===== config.mk =====
export PLATFORM = ihp-sg13g2
export DESIGN_NAME = stopwatch_disp_err
export DESIGN_NICKNAME = d
export VERILOG_FILES = /design/src/rtl/stopwatch_disp_err.sv
export SDC_FILE = /design/constraint.sdc
export NUM_CORES = 1
export LEC_CHECK = 0
export ABC_AREA = 0
export BUFFER_PORTS_ARGS = -buffer_cell sg13g2_buf_2
export CORE_ASPECT_RATIO = 1.2
export CORE_MARGIN = 22
export CORE_UTILIZATION = 50
export DETAILED_ROUTE_END_ITERATION = 8
export GPL_ROUTABILITY_DRIVEN = 0
export HOLD_SLACK_MARGIN = 0.08
export PLACE_DENSITY = 0.77
export SYNTH_ARGS = -nofsm -noshare
export SYNTH_HDL_FRONTEND = slang
export SYNTH_SLANG_ARGS = --single-unit

===== constraint.sdc =====
create_clock -name clk -period 1.4 [get_ports clk]
set_input_delay 0 -clock clk [delete_from_list [all_inputs] [get_ports clk]]
set_output_delay 0 -clock clk [all_outputs]
set_load 0.05 [all_outputs]

===== src/rtl/stopwatch_disp_err.sv =====
// Display-output stage for the stopwatch: forwards BCD digits to the decoders and
// replaces them with a flashing error pattern when the direction flips while running.
module stopwatch_disp_err #(
    parameter int           NDIG       = 4,
    parameter int           BLINK_DIV  = 25_000_000,
    parameter int           BLINKS     = 0,
    parameter logic [3:0]   ERR_EVEN   = 4'h3,
    parameter logic [3:0]   ERR_ODD    = 4'hF,
    parameter logic [3:0]   BLANK_CODE = 4'hA
) (
    input  logic              clk,
    input  logic              reset,
    input  logic              up,
    input  logic              start,
    input  logic              blank_sel,
    input  logic              err_clr,
    input  logic [4*NDIG-1:0] digits_in,
    output logic [4*NDIG-1:0] digits_out,
    output logic              err_active
);
    localparam int PH_W = $clog2(BLINK_DIV);
    localparam int BL_W = ($clog2(BLINKS + 1) < 1) ? 1 : $clog2(BLINKS + 1);

    typedef enum logic [1:0] {NORM, ERR_SHOW, ERR_BLANK} state_t;

    state_t            r_state;
    logic [PH_W-1:0]   r_ph_cnt;
    logic [BL_W-1:0]   r_bl_cnt;
    logic              r_up_q;
    logic [4*NDIG-1:0] r_digits_out;
    logic              r_err_active;

    state_t            w_state_nxt;
    logic [PH_W-1:0]   w_ph_nxt;
    logic [BL_W-1:0]   w_bl_nxt;
    logic [BL_W-1:0]   w_bl_inc;
    logic              w_err_evt;
    logic              w_ph_last;
    logic [4*NDIG-1:0] w_dig_nxt;
    logic              w_err_nxt;

    assign w_err_evt = start & (up ^ r_up_q);
    assign w_ph_last = (r_ph_cnt == PH_W'(BLINK_DIV - 1));
    assign w_bl_inc  = r_bl_cnt + BL_W'(1);

    always_comb begin
        w_state_nxt = r_state;
        w_ph_nxt    = r_ph_cnt;
        w_bl_nxt    = r_bl_cnt;
        case (r_state)
            NORM: begin
                if (w_err_evt) begin
                    w_state_nxt = ERR_SHOW;
                    w_ph_nxt    = '0;
                    w_bl_nxt    = '0;
                end
            end
            ERR_SHOW, ERR_BLANK: begin
                if (err_clr) begin
                    w_state_nxt = NORM;
                    w_ph_nxt    = '0;
                end else if (w_err_evt) begin
                    w_state_nxt = ERR_SHOW;
                    w_ph_nxt    = '0;
                    w_bl_nxt    = '0;
                end else if (!w_ph_last) begin
                    w_ph_nxt = r_ph_cnt + PH_W'(1);
                end else if (r_state == ERR_SHOW) begin
                    w_state_nxt = ERR_BLANK;
                    w_ph_nxt    = '0;
                end else begin
                    // With BLINKS == 0 the flash count is unused and held, so it never wraps.
                    w_ph_nxt    = '0;
                    w_state_nxt = ERR_SHOW;
                    if (BLINKS != 0) begin
                        w_bl_nxt = w_bl_inc;
                        if (w_bl_inc == BL_W'(BLINKS)) w_state_nxt = NORM;
                    end
                end
            end
            default: begin
                w_state_nxt = NORM;
                w_ph_nxt    = '0;
                w_bl_nxt    = '0;
            end
        endcase
    end

    // Output mux looks at the next state so the pattern appears at the entry edge.
    always_comb begin
        w_dig_nxt = digits_in;
        w_err_nxt = 1'b0;
        case (w_state_nxt)
            ERR_SHOW: begin
                w_err_nxt = 1'b1;
                for (int i = 0; i < NDIG; i++)
                    w_dig_nxt[4*i +: 4] = (i % 2 == 0) ? ERR_EVEN : ERR_ODD;
            end
            ERR_BLANK: begin
                w_err_nxt = 1'b1;
                for (int i = 0; i < NDIG; i++)
                    w_dig_nxt[4*i +: 4] = blank_sel ? BLANK_CODE : 4'h0;
            end
            default: ;
        endcase
    end

    always_ff @(posedge clk) begin
        r_up_q <= up;
        if (!reset) begin
            r_state      <= NORM;
            r_ph_cnt     <= '0;
            r_bl_cnt     <= '0;
            r_digits_out <= '0;
            r_err_active <= 1'b0;
        end else begin
            r_state      <= w_state_nxt;
            r_ph_cnt     <= w_ph_nxt;
            r_bl_cnt     <= w_bl_nxt;
            r_digits_out <= w_dig_nxt;
            r_err_active <= w_err_nxt;
        end
    end

    assign digits_out = r_digits_out;
    assign err_active = r_err_active;

endmodule


==> Word-level counts from Yosys, hierarchy flattened <==
Cells that the tools add are included.
{ "op_classes": {"n_addsub": 1, "bitwise_logic": 2, "eq_ne": 6, "order_cmp": 0, "div": 0, "n_reduce_logical": 3, "mux": 14, "mul": 0, "shift": 0} }
{ "op_table": {"columns": ["operator", "count"], "rows": [
  ["25-bit 2-to-1 mux", 4],
  ["25-bit one-hot mux with 2 select lines", 1],
  ["16-bit one-hot mux with 2 select lines", 1],
  ["25-bit by 1-bit adder with 25-bit output (second input constant)", 1],
  ["25-bit equality test (second input constant)", 1],
  ["2-bit 2-to-1 mux", 5],
  ["2-bit by 1-bit equality test with 1-bit output (second input constant)", 2],
  ["2-bit equality test (second input constant)", 2],
  ["4-bit 2-to-1 mux", 1],
  ["2-bit one-hot mux with 2 select lines", 1],
  ["2-bit OR reduction", 2],
  ["2-bit logical NOT", 1],
  ["2-bit != test (second input constant)", 1],
  ["1-bit bitwise AND", 1],
  ["1-bit 2-to-1 mux", 1],
  ["1-bit XOR", 1]
]} }
{ "totals": {"wordCells": 31, "latchBits": 0, "mem_bits_rw": 0, "mem_count": 0, "register_bits": 45, "romBits": 0, "inputBits": 22, "out_inout_bits": 17} }

==> Logic depth before layout (Yosys ltp) <==
Gate-level depths: netlist (run 1).
{ "depth": {"ltp_word": 9, "ltp_mapped": 7, "depth_no_buf": 6} }

==> Worst setup path after synthesis (run 1) <==
Ideal clock, no wire load.
{ "synth_timing": {"kind": "reg2reg", "from": "reg r_ph_cnt[3]", "to": "reg r_digits_out[7] (netlist: digits_out[7])", "required_time_ns": 1.283, "arrival_ns": 1.261, "n_path_buf": 1, "period_less_slack_ns": 1.378, "path_stages_with_launch": 8, "setup_slack_ns": 0.022, "setup_time_ns": 0.117, "path_cell_list": "dfrbpq_1 -> nand4_1 -> nor4_1 -> nand4_1 -> mux2_1 -> nor3_2 -> buf_4 -> or3_1"} }
{ "synth_via": {"elab_chain_cells": 7, "elab_cells_between_ends": 8, "classes_between": "eq/ne (3); mux (5)"} }
{ "synth_rtl": {"columns": ["element", "line_no", "rtl"], "rows": [
  ["start, declared", "27", "logic [PH_W-1:0] r_ph_cnt;"],
  ["start signal, assigned", "118", "r_ph_cnt <= w_ph_nxt;"],
  ["25-bit equality test (*)", "43", "assign w_ph_last = (r_ph_cnt == PH_W'(BLINK_DIV - 1));"],
  ["2-bit 2-to-1 mux (*)", "66", "end else if (!w_ph_last) begin"],
  ["2-bit 2-to-1 mux (*)", "62", "end else if (w_err_evt) begin"],
  ["2-bit 2-to-1 mux (*)", "59", "if (err_clr) begin"],
  ["2-bit one-hot mux with 2 select lines (*)", "50", "case (r_state)"],
  ["2-bit equality test or 2-bit by 1-bit equality test with 1-bit output (tied branches)", "93", "case (w_state_nxt)"],
  ["16-bit one-hot mux with 2 select lines (*)", "93", null],
  ["end signal, assigned", "120", "r_digits_out <= w_dig_nxt;"],
  ["end, declared", "30", "logic [4*NDIG-1:0] r_digits_out;"]
]} }
Every way passes the cells marked *; elsewhere a longest branch is shown, timed or not.
A chain may end at the register's enable or synchronous reset.

==> Worst setup path after layout (run 1) <==
{ "layout_timing": {"from": "reg r_ph_cnt[13]", "to": "reg r_digits_out[15] (netlist: digits_out[15])"} }
The elaborated chain is that of the path after synthesis.

==> metrics.txt, run 1 <==
# TYPE chip_impl_metric gauge
chip_impl_metric{name="place.detailed.instances",unit=""} 324
chip_impl_info{name="setup.worst_path.end_class",value="register"} 1
chip_impl_info{name="critPathSlowestCell",value="sg13g2_nand4_1"} 1
chip_impl_metric{name="core_area",unit="um^2"} 7530
chip_impl_metric{name="gr-usage-metal4",unit="%"} 0
chip_impl_metric{name="power-per-cell-area",unit="nW/um^2"} 485.0
chip_impl_metric{name="max_freq",unit="MHz"} 687.2
chip_impl_metric{name="clock_tree.buffer_depth",unit=""} 2
chip_impl_metric{name="detail_route.wl_per_cell",unit="um"} 21.56
chip_impl_metric{name="grt_antenna_before_repair",unit=""} 0
chip_impl_metric{name="drt_iter0_drc",unit=""} 135
chip_impl_metric{name="finalWirelength",unit="um"} 7912
chip_impl_metric{name="timing.max_slew.rel_slack",unit="%"} 91.36
chip_impl_metric{name="number_of_clock_sinks",unit=""} 45
chip_impl_metric{name="initial_utilization",unit="%"} 51.08
chip_impl_metric{name="die_w",unit="um"} 124.1
chip_impl_metric{name="nNetsFinal",unit=""} 388
chip_impl_metric{name="grt_max_degree",unit=""} 9
chip_impl_metric{name="die_h",unit="um"} 140.1
chip_impl_metric{name="design.die.area",unit="um^2"} 17380
chip_impl_metric{name="drt_first_pass_iters",unit=""} 4
chip_impl_metric{name="cp.arrival",unit="ns"} 1.57
chip_impl_info{name="outcome",value="finished, violations left"} 1
chip_impl_metric{name="avgViaCountPerCell",unit=""} 5.188
chip_impl_metric{name="ys_types",unit=""} 26
chip_impl_metric{name="synth_seq_cells",unit=""} 45
chip_impl_info{name="layout.cells.most_common_list",value="sg13g2_buf_2 (50), sg13g2_tiehi (45), sg13g2_dfrbpq_1 (40), sg13g2_buf_1 (37), sg13g2_nor2_1 (26)"} 1
chip_impl_metric{name="fin_crit_sh",unit="%"} 103.9
chip_impl_metric{name="gr-usage-metal2",unit="%"} 18.22
chip_impl_metric{name="timing_hold_violations_final",unit=""} 0
chip_impl_metric{name="worst_endpoint_required_time",unit="ns"} 1.51
chip_impl_info{name="layout_commonest_cell",value="sg13g2_buf_2"} 1
chip_impl_info{name="rsz0062_at_grt",value="true"} 1
chip_impl_metric{name="grt_pass1_vias",unit=""} 1852
chip_impl_metric{name="cp_max_fo",unit=""} 4
chip_impl_metric{name="post-route-min-period",unit="ns"} 1.455
chip_impl_metric{name="drt_drc_violations_left",unit=""} 0
chip_impl_metric{name="tap-cell-count",unit=""} 0
chip_impl_metric{name="power.ir.vdd_worst",unit="mV"} 3.578
chip_impl_metric{name="pins_over_their_fanout_limit",unit=""} 0
chip_impl_info{name="last_element_of_the_critical_path",value="digits_out[15]"} 1
chip_impl_metric{name="clock_skew",unit="ns"} 0.01066
chip_impl_metric{name="dr_total_vias",unit=""} 1904
chip_impl_metric{name="post_synth_inst_count",unit=""} 207
chip_impl_info{name="tritoncts",value="done"} 1
chip_impl_metric{name="grt_overflow_total",unit=""} 0
chip_impl_metric{name="worst_pin_slew",unit="ns"} 0.2166
chip_impl_metric{name="place.port_buffers",unit=""} 38
chip_impl_metric{name="reg2reg_setup_slack",unit="ns"} -0.06
chip_impl_info{name="hold_path_class",value="input pin to register"} 1
chip_impl_metric{name="grt_pass1_wl",unit="um"} 11940
chip_impl_metric{name="grtUsagemetal3",unit="%"} 8.438
chip_impl_metric{name="yosysWarnings",unit=""} 1
chip_impl_metric{name="syn_to_final_growth",unit="%"} 40.94
chip_impl_metric{name="top_level_port_count",unit=""} 39
chip_impl_info{name="regToRegStartpoint",value="r_ph_cnt[13]"} 1
chip_impl_metric{name="floorplan.rows",unit=""} 25
chip_impl_metric{name="clock_tree.htree_level_count",unit=""} 3
chip_impl_metric{name="number_of_violations_of_the_max_capacitance_limit",unit=""} 0
chip_impl_metric{name="report.final.slew_viol_count",unit=""} 0
chip_impl_info{name="violations",value="setup timing"} 1
chip_impl_metric{name="insertion_delay",unit="ns"} 0.24
chip_impl_metric{name="layout_cell_share_with_drive_strength_beyond_1",unit="%"} 20.71
chip_impl_metric{name="clk_transition_reported_paths",unit="ns"} 0.05
chip_impl_metric{name="timing.final.ws_setup",unit="ns"} -0.05519
chip_impl_metric{name="slowest_delay",unit="ns"} 0.22
chip_impl_metric{name="layout.cells.non_filler",unit=""} 367
chip_impl_metric{name="numCtsBuffers",unit=""} 9
chip_impl_info{name="critical_path_source",value="r_ph_cnt[13]"} 1
chip_impl_metric{name="grt_util_all_layers",unit="%"} 6.330
chip_impl_metric{name="antenna_cells_inserted",unit=""} 0
chip_impl_info{name="ctsRootBufferMaster",value="sg13g2_buf_4"} 1
chip_impl_metric{name="post_synth_design_cell_area",unit="um^2"} 3847
chip_impl_metric{name="synthesis.area_per_instance",unit="um^2"} 18.58
chip_impl_metric{name="filler_cell_count",unit=""} 343
chip_impl_metric{name="fin_worst_hold_slack",unit="ns"} 0.1035
chip_impl_metric{name="worst-r2r-cell-count",unit=""} 8
chip_impl_info{name="setup.worst_path.start_class",value="register"} 1
chip_impl_metric{name="final_ant_viol_nets",unit=""} 0
chip_impl_metric{name="synth_seq_area_share",unit="%"} 57.31
chip_impl_metric{name="power.static_leakage",unit="nW"} 164.7
chip_impl_info{name="r2r_end",value="digits_out[15]"} 1
chip_impl_metric{name="place.detailed.hpwl",unit="um"} 5448
chip_impl_info{name="path_cells",value="nand4_1 > nor4_2 > nand4_1 > buf_2 > mux2_1 > nor3_2 > buf_2 > or3_1"} 1
chip_impl_info{name="critical_path_class",value="register to register"} 1
chip_impl_info{name="busiest_layer",value="Metal2"} 1
chip_impl_metric{name="final-setup-viol-count",unit=""} 14
==> routing by layer <==
layer / up-vias / wire length [um]
Metal4: 0 / 258
Metal5: - / 0
Metal1: 1013 / -
Metal2: 852 / 4722
Metal3: 39 / 2931
==> kinds of logic after synthesis <==
group                  after synthesis  share of synthesized area, %
XOR/XNOR                            23                         8.679
AO/OA/AOI/OAI                       22                         6.085
multiplexers                         2                        0.9434
buffers and inverters               14                         2.642
flip-flops                          45                         57.31
AND/OR/NAND/NOR                    100                         24.15
other                                1                        0.1887
==> Yosys cell counts, drive strengths merged <==
master,n,area (um^2)
xnor2,7,101.6
or2,3,27.22
or3,6,76.20
nor3,6,68.95
nand3,9,81.65
nand4,8,87.09
a21o,8,101.6
and3,8,101.6
nor2b,2,18.14
and2,6,54.43
a21oi,9,81.65
o21ai,4,36.29
dfrbpq,45,2204
nand2b,7,63.50
inv,8,43.55
nor2,27,196.0
a221oi,1,14.52
nand3b,1,12.70
tiehi,1,7.258
nor4,5,54.43
buf,6,58.06
xor2,16,232.2
mux2,2,36.29
nand2,12,87.09
==> power by group <==
group          switching (W)  internal, W
Combinational       0.000170     0.000121
Sequential         0.0000109      0.00179
Clock               0.000295     0.000243
Total               0.000476      0.00215
==> stage by stage <==
step                      setup WS, ns  setup TNS (ns)  utilization [%]  power [W]  instance area, um^2
after floorplan                0.02210               0                -   0.001978                 4166
after global placement         0.01831               0            63.25   0.002059                 4763
after detailed placement      -0.03215        -0.08373            63.25   0.002062                 4763
after CTS                    -0.004542       -0.004542            70.00   0.002625                 5271
after global routing           -0.1289          -2.260            72.00   0.002714                 5421
final                         -0.05519         -0.4203            72.00   0.002630                 5421
==> critical path, delay by kind of cell, from the launching register on <==
family                 cells  cell delay (ns)
and+or+nand+nor            5             0.74
DFF                        1             0.20
buffers and inverters      2             0.26
muxes                      1             0.13
==> layout make-up <==
| type | instances | area, um^2 | area share, % |
|---|---|---|---|
| sequential | 45 | 2214 | 40.83 |
| multi-input combinational | 147 | 1580 | 29.15 |
| timing repair buffer | 110 | 1110 | 20.48 |
| tie | 45 | 326.6 | 6.024 |
| clock buffer | 9 | 130.6 | 2.410 |
| inverter | 8 | 43.55 | 0.8032 |
| clock inverter | 3 | 16.33 | 0.3012 |
==> worst min-delay path by stage <==
stage,slack (ns),depth (start not counted),start,endpoint
after floorplan,0.03,0,up,r_up_q
after global placement,0.10,1,up,r_up_q
after detailed placement,0.10,1,up,r_up_q
after CTS,0.1,5,blank_sel,digits_out[11]
after global routing,0.09,5,blank_sel,digits_out[11]
final,0.10,5,blank_sel,digits_out[11]
==> registers in the layout, summed over array words and instances, names as in the netlist <==
signal	cells
digits_out	16
err_active	1
r_ph_cnt	25
r_state	2
r_up_q	1
==> timing repair <==
item / in CTS / in global routing
setup buffers: 3 / 8
hold buffers: 20 / 0
pin swaps: 2 / 17
hold endpoints to repair: 21 / 0
endpoints found under the setup margin: 17 / 39
resized for setup: 2 / 20
No activity file was read; power rests on OpenSTA's default activity.
==> run 2, diff against run 1 <==
Settings changed: CORE_UTILIZATION 50 to 60, PLACE_DENSITY 0.77 to 0.87.
Clock period 1.4 ns to 1.8 ns, I/O delays scaled along.
==> run 2 against run 1 <==
- critical endpoint is now digits_out[4]
- utilization increased by 6.7 points
- critical path type unchanged
- final cell count decreased by 12%
- hold slack improved by 0.065 ns
- the flow now finishes without violations
- flip-flop and latch count unchanged
- largest power group unchanged
- register-to-register slack improved by 0.17 ns
- global-route usage increased by 0.42 points
- fmax decreased by 14%
- sequential power decreased by 22%
==> metrics.txt, run 2 (synthesis results as in run 1) <==
# TYPE chip_impl_metric gauge
chip_impl_info{name="outcome",value="completed"} 1
chip_impl_metric{name="core_area",unit="um^2"} 6343
chip_impl_info{name="hold_path_class",value="input pin to register"} 1
chip_impl_metric{name="comb_power_share",unit="%"} 10.6
chip_impl_metric{name="pins_over_their_fanout_limit",unit=""} 0
chip_impl_metric{name="hold_depth",unit=""} 4
chip_impl_metric{name="place.detailed.instances",unit=""} 291
chip_impl_metric{name="grt_max_degree",unit=""} 9
chip_impl_metric{name="grt_pass1_vias",unit=""} 1750
chip_impl_metric{name="antenna_cells_inserted",unit=""} 0
chip_impl_metric{name="grt_overflow_total",unit=""} 0
chip_impl_metric{name="layout.cells.non_filler",unit=""} 324
chip_impl_metric{name="worst_endpoint_required_time",unit="ns"} 1.91
chip_impl_metric{name="insertion_delay",unit="ns"} 0.22
chip_impl_metric{name="drt_drc_violations_left",unit=""} 0
chip_impl_info{name="critical_path_source",value="r_ph_cnt[2]"} 1
chip_impl_info{name="critical_path_class",value="register to register"} 1
chip_impl_metric{name="timing_hold_violations_final",unit=""} 0
chip_impl_metric{name="slowest_delay",unit="ns"} 0.23
chip_impl_metric{name="p_clk_share",unit="%"} 20.1
chip_impl_metric{name="nNetsFinal",unit=""} 345
chip_impl_metric{name="power.static_leakage",unit="nW"} 118.6
chip_impl_metric{name="finalWirelength",unit="um"} 7328
chip_impl_metric{name="drt_iter0_drc",unit=""} 122
chip_impl_info{name="critPathSlowestCell",value="sg13g2_dfrbpq_1"} 1
chip_impl_metric{name="power.net_switching",unit="W"} 0.0003575
chip_impl_metric{name="power-per-cell-area",unit="nW/um^2"} 404.7
chip_impl_metric{name="die_w",unit="um"} 117.1
chip_impl_metric{name="tap-cell-count",unit=""} 0
chip_impl_metric{name="die_h",unit="um"} 131.7
chip_impl_metric{name="place.detailed.hpwl",unit="um"} 4747
chip_impl_metric{name="clock_skew",unit="ns"} 0.006738
chip_impl_metric{name="metal3_length",unit="um"} 2651
chip_impl_metric{name="timing.final.ws_setup",unit="ns"} 0.1162
chip_impl_info{name="setup.worst_path.end_class",value="register"} 1
chip_impl_info{name="last_element_of_the_critical_path",value="digits_out[4]"} 1
chip_impl_metric{name="place.port_buffers",unit=""} 38
chip_impl_metric{name="cp_max_fo",unit=""} 8
chip_impl_info{name="r2r_end",value="digits_out[4]"} 1
chip_impl_metric{name="syn_to_final_growth",unit="%"} 29.86
chip_impl_metric{name="route.layer.metal2.wl",unit="um"} 4201
chip_impl_info{name="worst_path_dominant_cell_family",value="simple AND/OR/NAND/NOR gates"} 1
chip_impl_metric{name="final_ant_viol_nets",unit=""} 0
chip_impl_metric{name="post-route-min-period",unit="ns"} 1.684
chip_impl_info{name="tritoncts",value="done"} 1
chip_impl_metric{name="wl_metal4",unit="um"} 475
chip_impl_metric{name="worst_pin_slew",unit="ns"} 0.3576
chip_impl_metric{name="clock_tree.htree_level_count",unit=""} 3
chip_impl_metric{name="reg_power_share",unit="%"} 69.3
chip_impl_metric{name="final-setup-viol-count",unit=""} 0
chip_impl_metric{name="design.die.area",unit="um^2"} 15420
chip_impl_metric{name="clk_transition_reported_paths",unit="ns"} 0.05
chip_impl_metric{name="cp.arrival",unit="ns"} 1.79
chip_impl_metric{name="layout_cell_share_with_drive_strength_beyond_1",unit="%"} 15.74
chip_impl_metric{name="initial_utilization",unit="%"} 60.64
chip_impl_metric{name="pre_cts_setup_slack",unit="ns"} 0.1560
chip_impl_info{name="setup.worst_path.start_class",value="register"} 1
chip_impl_info{name="ctsRootBufferMaster",value="sg13g2_buf_4"} 1
chip_impl_info{name="regToRegStartpoint",value="r_ph_cnt[2]"} 1
chip_impl_metric{name="switching_share",unit="%"} 17.69
chip_impl_metric{name="detail_route.wl_per_cell",unit="um"} 22.62
chip_impl_metric{name="reg2reg_setup_slack",unit="ns"} 0.12
chip_impl_metric{name="drt_first_pass_iters",unit=""} 4
chip_impl_info{name="largest_register",value="r_ph_cnt"} 1
chip_impl_metric{name="floorplan.rows",unit=""} 23
chip_impl_metric{name="largest_register_ffs",unit=""} 25
chip_impl_metric{name="worst-r2r-cell-count",unit=""} 8
chip_impl_metric{name="top_level_port_count",unit=""} 39
chip_impl_metric{name="max_freq",unit="MHz"} 593.9
chip_impl_metric{name="timing.max_slew.rel_slack",unit="%"} 85.74
chip_impl_metric{name="filler_cell_count",unit=""} 237
chip_impl_metric{name="crit_path_buffers_inverters",unit=""} 2
chip_impl_metric{name="intPower",unit="W"} 0.001664
chip_impl_metric{name="fin_crit_sh",unit="%"} 93.55
chip_impl_metric{name="number_of_violations_of_the_max_capacitance_limit",unit=""} 0
chip_impl_metric{name="number_of_clock_sinks",unit=""} 45
chip_impl_metric{name="dr_total_vias",unit=""} 1774
chip_impl_metric{name="worstSetupPathDepth",unit=""} 8
chip_impl_info{name="path_cells",value="nand4_1 > nor4_1 > nand4_1 > buf_2 > mux2_1 > nor3_2 > buf_1 > a21o_1"} 1
chip_impl_metric{name="avgViaCountPerCell",unit=""} 5.475
chip_impl_metric{name="clock_tree.buffer_depth",unit=""} 2
chip_impl_metric{name="power.ir.vdd_worst",unit="mV"} 1.785
chip_impl_info{name="layout.cells.most_common_list",value="sg13g2_dfrbpq_1 (45), sg13g2_tiehi (45), sg13g2_buf_2 (40), sg13g2_nor2_1 (27), sg13g2_dlygate4sd3_1 (20)"} 1
chip_impl_info{name="worst_path_most_repeated_cell",value="sg13g2_nand4_1"} 1
chip_impl_metric{name="report.final.slew_viol_count",unit=""} 0
chip_impl_metric{name="grt_antenna_before_repair",unit=""} 0
chip_impl_metric{name="grt_pass1_wl",unit="um"} 11400
chip_impl_metric{name="grt_util_all_layers",unit="%"} 6.752
chip_impl_metric{name="numCtsBuffers",unit=""} 9
## run 2: layout make-up
cell class | instances | area [um^2] | area share (%)
Clock buffer | 9 | 130.6 | 2.615
Clock inverter | 3 | 16.33 | 0.3269
Inverter | 8 | 43.55 | 0.8718
Multi-Input combinational cell | 147 | 1533 | 30.69
Sequential cell | 45 | 2205 | 44.13
Tie cell | 45 | 326.6 | 6.538
Timing Repair Buffer | 67 | 740.3 | 14.82
## run 2: worst min-delay path by stage
stage	startpoint	endpoint	slack, ns
after global placement	up	r_up_q	0.10
final	start	r_ph_cnt[0]	0.17
after floorplan	up	r_up_q	0.03
after global routing	start	r_ph_cnt[0]	0.18
after detailed placement	up	r_up_q	0.10
after CTS	start	r_ph_cnt[0]	0.15
## run 2: worst reg2reg max path: cells and delay by family, from the launching register on
kind                   cells  stage delay, ns
AND/OR/NAND/NOR            4            0.76
buffers and inverters      2            0.33
flip-flops                 1            0.23
multiplexers               1            0.14
AO/OA/AOI/OAI              1            0.12
## run 2: stage by stage
stage / hold WS [ns] / power, W / cell area, um^2 / util [%] / TNS, ns
floorplan: 0.03223 / 0.001538 / 4166 / - / 0
global placement: 0.1024 / 0.001593 / 4512 / 71.14 / 0
detailed placement: 0.1034 / 0.001596 / 4512 / 71.14 / 0
CTS: 0.1478 / 0.002013 / 4986 / 78.60 / 0
global route: 0.1795 / 0.002078 / 4995 / 78.75 / -0.2614
finish: 0.1681 / 0.002021 / 4995 / 78.75 / 0
## run 2: timing repair
| action | CTS | global route |
|---|---|---|
| setup buffers | 0 | 1 |
| gates resized for setup | 0 | 0 |
| hold endpoints to repair | 21 | 0 |
| endpoints found under the setup margin | 0 | 9 |
| hold buffers | 20 | 0 |
## run 2: per-layer routing
layer | GRT usage, % | up-vias | part of all wire, %
Metal4 | 0.2792 | 0 | 6.5
Metal5 | 0 | - | 0
Metal3 | 8.414 | 69 | 36
Metal1 | - | 925 | -
Metal2 | 19.92 | 780 | 57
## run 2: power groups by stage
stage / combinational (W) / clock [W] / sequential, W
2_1_floorplan: 0.0000640 / 0 / 0.00147
3_3_place_gp: 0.000178 / 0 / 0.00142
3_5_place_dp: 0.000180 / 0 / 0.00142
4_1_cts: 0.000207 / 0.000407 / 0.00140
5_1_grt: 0.000228 / 0.000449 / 0.00140
6_report: 0.000214 / 0.000406 / 0.00140
==> run 3, diff against run 2 <==
Clock period 1.8 ns to 2.1 ns, I/O delays scaled along.
==> run 3 against run 2 <==
- sequential power shrank 14%
- highest routed layer is now Metal5
- flip-flop and latch count is the same
- clock power shrank 15%
==> metrics.txt, run 3 (synthesis results as in run 1) <==
# TYPE chip_impl_metric gauge
chip_impl_metric{name="timing_hold_violations_final",unit=""} 0
chip_impl_metric{name="worst_endpoint_required_time",unit="ns"} 2.21
chip_impl_metric{name="metal3_length",unit="um"} 2935
chip_impl_metric{name="insertion_delay",unit="ns"} 0.23
chip_impl_metric{name="antenna_cells_inserted",unit=""} 0
chip_impl_metric{name="final_ant_viol_nets",unit=""} 0
chip_impl_metric{name="clock_tree.htree_level_count",unit=""} 3
chip_impl_info{name="setup.worst_path.end_class",value="register"} 1
chip_impl_info{name="worst_path_most_repeated_cell",value="sg13g2_nand2b_1"} 1
chip_impl_metric{name="place.detailed.hpwl",unit="um"} 4841
chip_impl_metric{name="grt_antenna_before_repair",unit=""} 0
chip_impl_metric{name="dr_total_vias",unit=""} 1825
chip_impl_metric{name="max_freq",unit="MHz"} 503.7
chip_impl_metric{name="number_of_clock_sinks",unit=""} 45
chip_impl_info{name="layout.cells.most_common_list",value="sg13g2_dfrbpq_1 (45), sg13g2_tiehi (45), sg13g2_buf_2 (38), sg13g2_nor2_1 (27), sg13g2_dlygate4sd3_1 (21)"} 1
chip_impl_metric{name="detail_route.wl_per_cell",unit="um"} 23.65
chip_impl_metric{name="cp.arrival",unit="ns"} 2.09
chip_impl_metric{name="power-per-cell-area",unit="nW/um^2"} 345.2
chip_impl_metric{name="floorplan.rows",unit=""} 23
chip_impl_metric{name="layout_cell_share_with_drive_strength_beyond_1",unit="%"} 14.98
chip_impl_metric{name="pins_over_their_fanout_limit",unit=""} 0
chip_impl_metric{name="grt_overflow_total",unit=""} 0
chip_impl_metric{name="finalWirelength",unit="um"} 7732
chip_impl_info{name="largest_register",value="r_ph_cnt"} 1
chip_impl_info{name="setup.worst_path.start_class",value="register"} 1
chip_impl_metric{name="largest_register_ffs",unit=""} 25
chip_impl_metric{name="clock_tree.buffer_depth",unit=""} 2
chip_impl_metric{name="post_cts_resize_count",unit=""} 0
chip_impl_info{name="tritoncts",value="done"} 1
chip_impl_info{name="hold_path_class",value="input pin to register"} 1
chip_impl_metric{name="post-route-min-period",unit="ns"} 1.985
chip_impl_info{name="path_cells",value="nand2b_1 > a221oi_1 > nand2b_1 > mux2_1 > buf_1 > nor3_2 > a21o_1 > dlygate4sd3_1"} 1
chip_impl_metric{name="clk_transition_reported_paths",unit="ns"} 0.05
chip_impl_metric{name="syn_to_final_growth",unit="%"} 30.57
chip_impl_metric{name="number_of_violations_of_the_max_capacitance_limit",unit=""} 0
chip_impl_metric{name="power.static_leakage",unit="nW"} 117.5
chip_impl_metric{name="report.final.slew_viol_count",unit=""} 0
chip_impl_metric{name="clock_skew",unit="ns"} 0.003131
chip_impl_info{name="route.top_layer_used",value="Metal5"} 1
chip_impl_metric{name="drt_first_pass_iters",unit=""} 4
chip_impl_metric{name="place.detailed.instances",unit=""} 290
chip_impl_metric{name="total_power_consumption",unit="W"} 0.001734
chip_impl_metric{name="timing.max_slew.rel_slack",unit="%"} 82.88
chip_impl_metric{name="final_core_utilization",unit="%"} 79.18
chip_impl_metric{name="initial_utilization",unit="%"} 60.64
chip_impl_metric{name="core_area",unit="um^2"} 6343
chip_impl_metric{name="nNetsFinal",unit=""} 348
chip_impl_metric{name="top_level_port_count",unit=""} 39
chip_impl_metric{name="final-setup-viol-count",unit=""} 0
chip_impl_metric{name="timing.final.ws_setup",unit="ns"} 0.1146
chip_impl_metric{name="wl_metal4",unit="um"} 237
chip_impl_metric{name="die_w",unit="um"} 117.1
chip_impl_metric{name="grt_pass1_vias",unit=""} 1809
chip_impl_metric{name="worst_pin_slew",unit="ns"} 0.4292
chip_impl_metric{name="tap-cell-count",unit=""} 0
chip_impl_metric{name="numCtsBuffers",unit=""} 9
chip_impl_metric{name="avgViaCountPerCell",unit=""} 5.581
chip_impl_metric{name="grt_pass1_wl",unit="um"} 11950
chip_impl_metric{name="fin_crit_sh",unit="%"} 94.54
chip_impl_metric{name="cp_max_fo",unit=""} 8
chip_impl_metric{name="setup_tns",unit="ns"} 0
chip_impl_metric{name="layout.cells.non_filler",unit=""} 327
chip_impl_metric{name="drt_iter0_drc",unit=""} 96
chip_impl_info{name="critPathSlowestCell",value="sg13g2_dlygate4sd3_1"} 1
chip_impl_metric{name="pre_cts_setup_slack",unit="ns"} 0.4627
chip_impl_metric{name="slowest_delay",unit="ns"} 0.37
chip_impl_info{name="critical_path_class",value="register to register"} 1
chip_impl_metric{name="route.layer.metal2.wl",unit="um"} 4553
chip_impl_metric{name="power.ir.vdd_worst",unit="mV"} 4.002
chip_impl_metric{name="grt_max_degree",unit=""} 9
chip_impl_info{name="ctsRootBufferMaster",value="sg13g2_buf_4"} 1
chip_impl_metric{name="drt_drc_violations_left",unit=""} 0
chip_impl_metric{name="design.die.area",unit="um^2"} 15420
chip_impl_metric{name="die_h",unit="um"} 131.7
chip_impl_metric{name="place.port_buffers",unit=""} 38
chip_impl_metric{name="grt_util_all_layers",unit="%"} 7.217
chip_impl_info{name="outcome",value="completed"} 1
## run 3: cell types whose count changed in the layout (fill, tap and decap cells not counted)
cell | previous run | this run
sg13g2_buf_1 | 7 | 11
sg13g2_buf_2 | 40 | 38
sg13g2_dlygate4sd3_1 | 20 | 21
## run 3: through the flow
stage	hold slack [ns]	instance area, um^2
finish	0.1226	5022
global route	0.1183	5022
CTS	0.1102	4993
detailed placement	0.1033	4503
global placement	0.1028	4503
floorplan	0.03223	4166
## run 3: final cells by class
type,instances,area (um^2)
tie,45,326.6
sequential,45,2205
fill,233,1321
clock buffer,9,130.6
clock inverter,3,16.33
timing repair buffer,70,767.5
multi-input combinational,147,1533
inverter,8,43.55
## run 3: path summary, 6_finish.rpt
check / from / end / slack [ns] / cells past startpoint
worst min register to register: r_ph_cnt[22] / r_ph_cnt[22] / 0.35 / 2
worst max-delay path: r_state[0] / digits_out[11] / 0.11 / 8
worst min-delay path: blank_sel / digits_out[1] / 0.12 / 4
worst max register to register: r_state[0] / digits_out[11] / 0.11 / 8
## run 3: per-layer routing
layer	vias up	global-route usage (%)
Metal3	54	9.221
Metal2	841	21.28
Metal1	928	-
Metal4	2	0
Metal5	-	0
## run 3: power breakdown
| group | total, W | switching, W | internal (W) |
|---|---|---|---|
| Sequential | 0.00120 | 0.00000806 | 0.00119 |
| Clock | 0.000347 | 0.000185 | 0.000162 |
| Combinational | 0.000187 | 0.000114 | 0.0000731 |
## run 3: critical path: cells and delay by family (launching register included)
| family | cells | cell delay [ns] |
|---|---|---|
| buffers and inverters | 2 | 0.52 |
| AND/OR/NAND/NOR | 3 | 0.47 |
| AO/OA/AOI/OAI | 2 | 0.45 |
| flip-flops | 1 | 0.27 |
| multiplexers | 1 | 0.16 |
## run 3: repair_timing
action                                  in CTS  in global routing
endpoints found under the hold margin       20                  0
setup buffers                                0                  4
hold buffers                                21                  0
endpoints found under the setup margin       0                  2
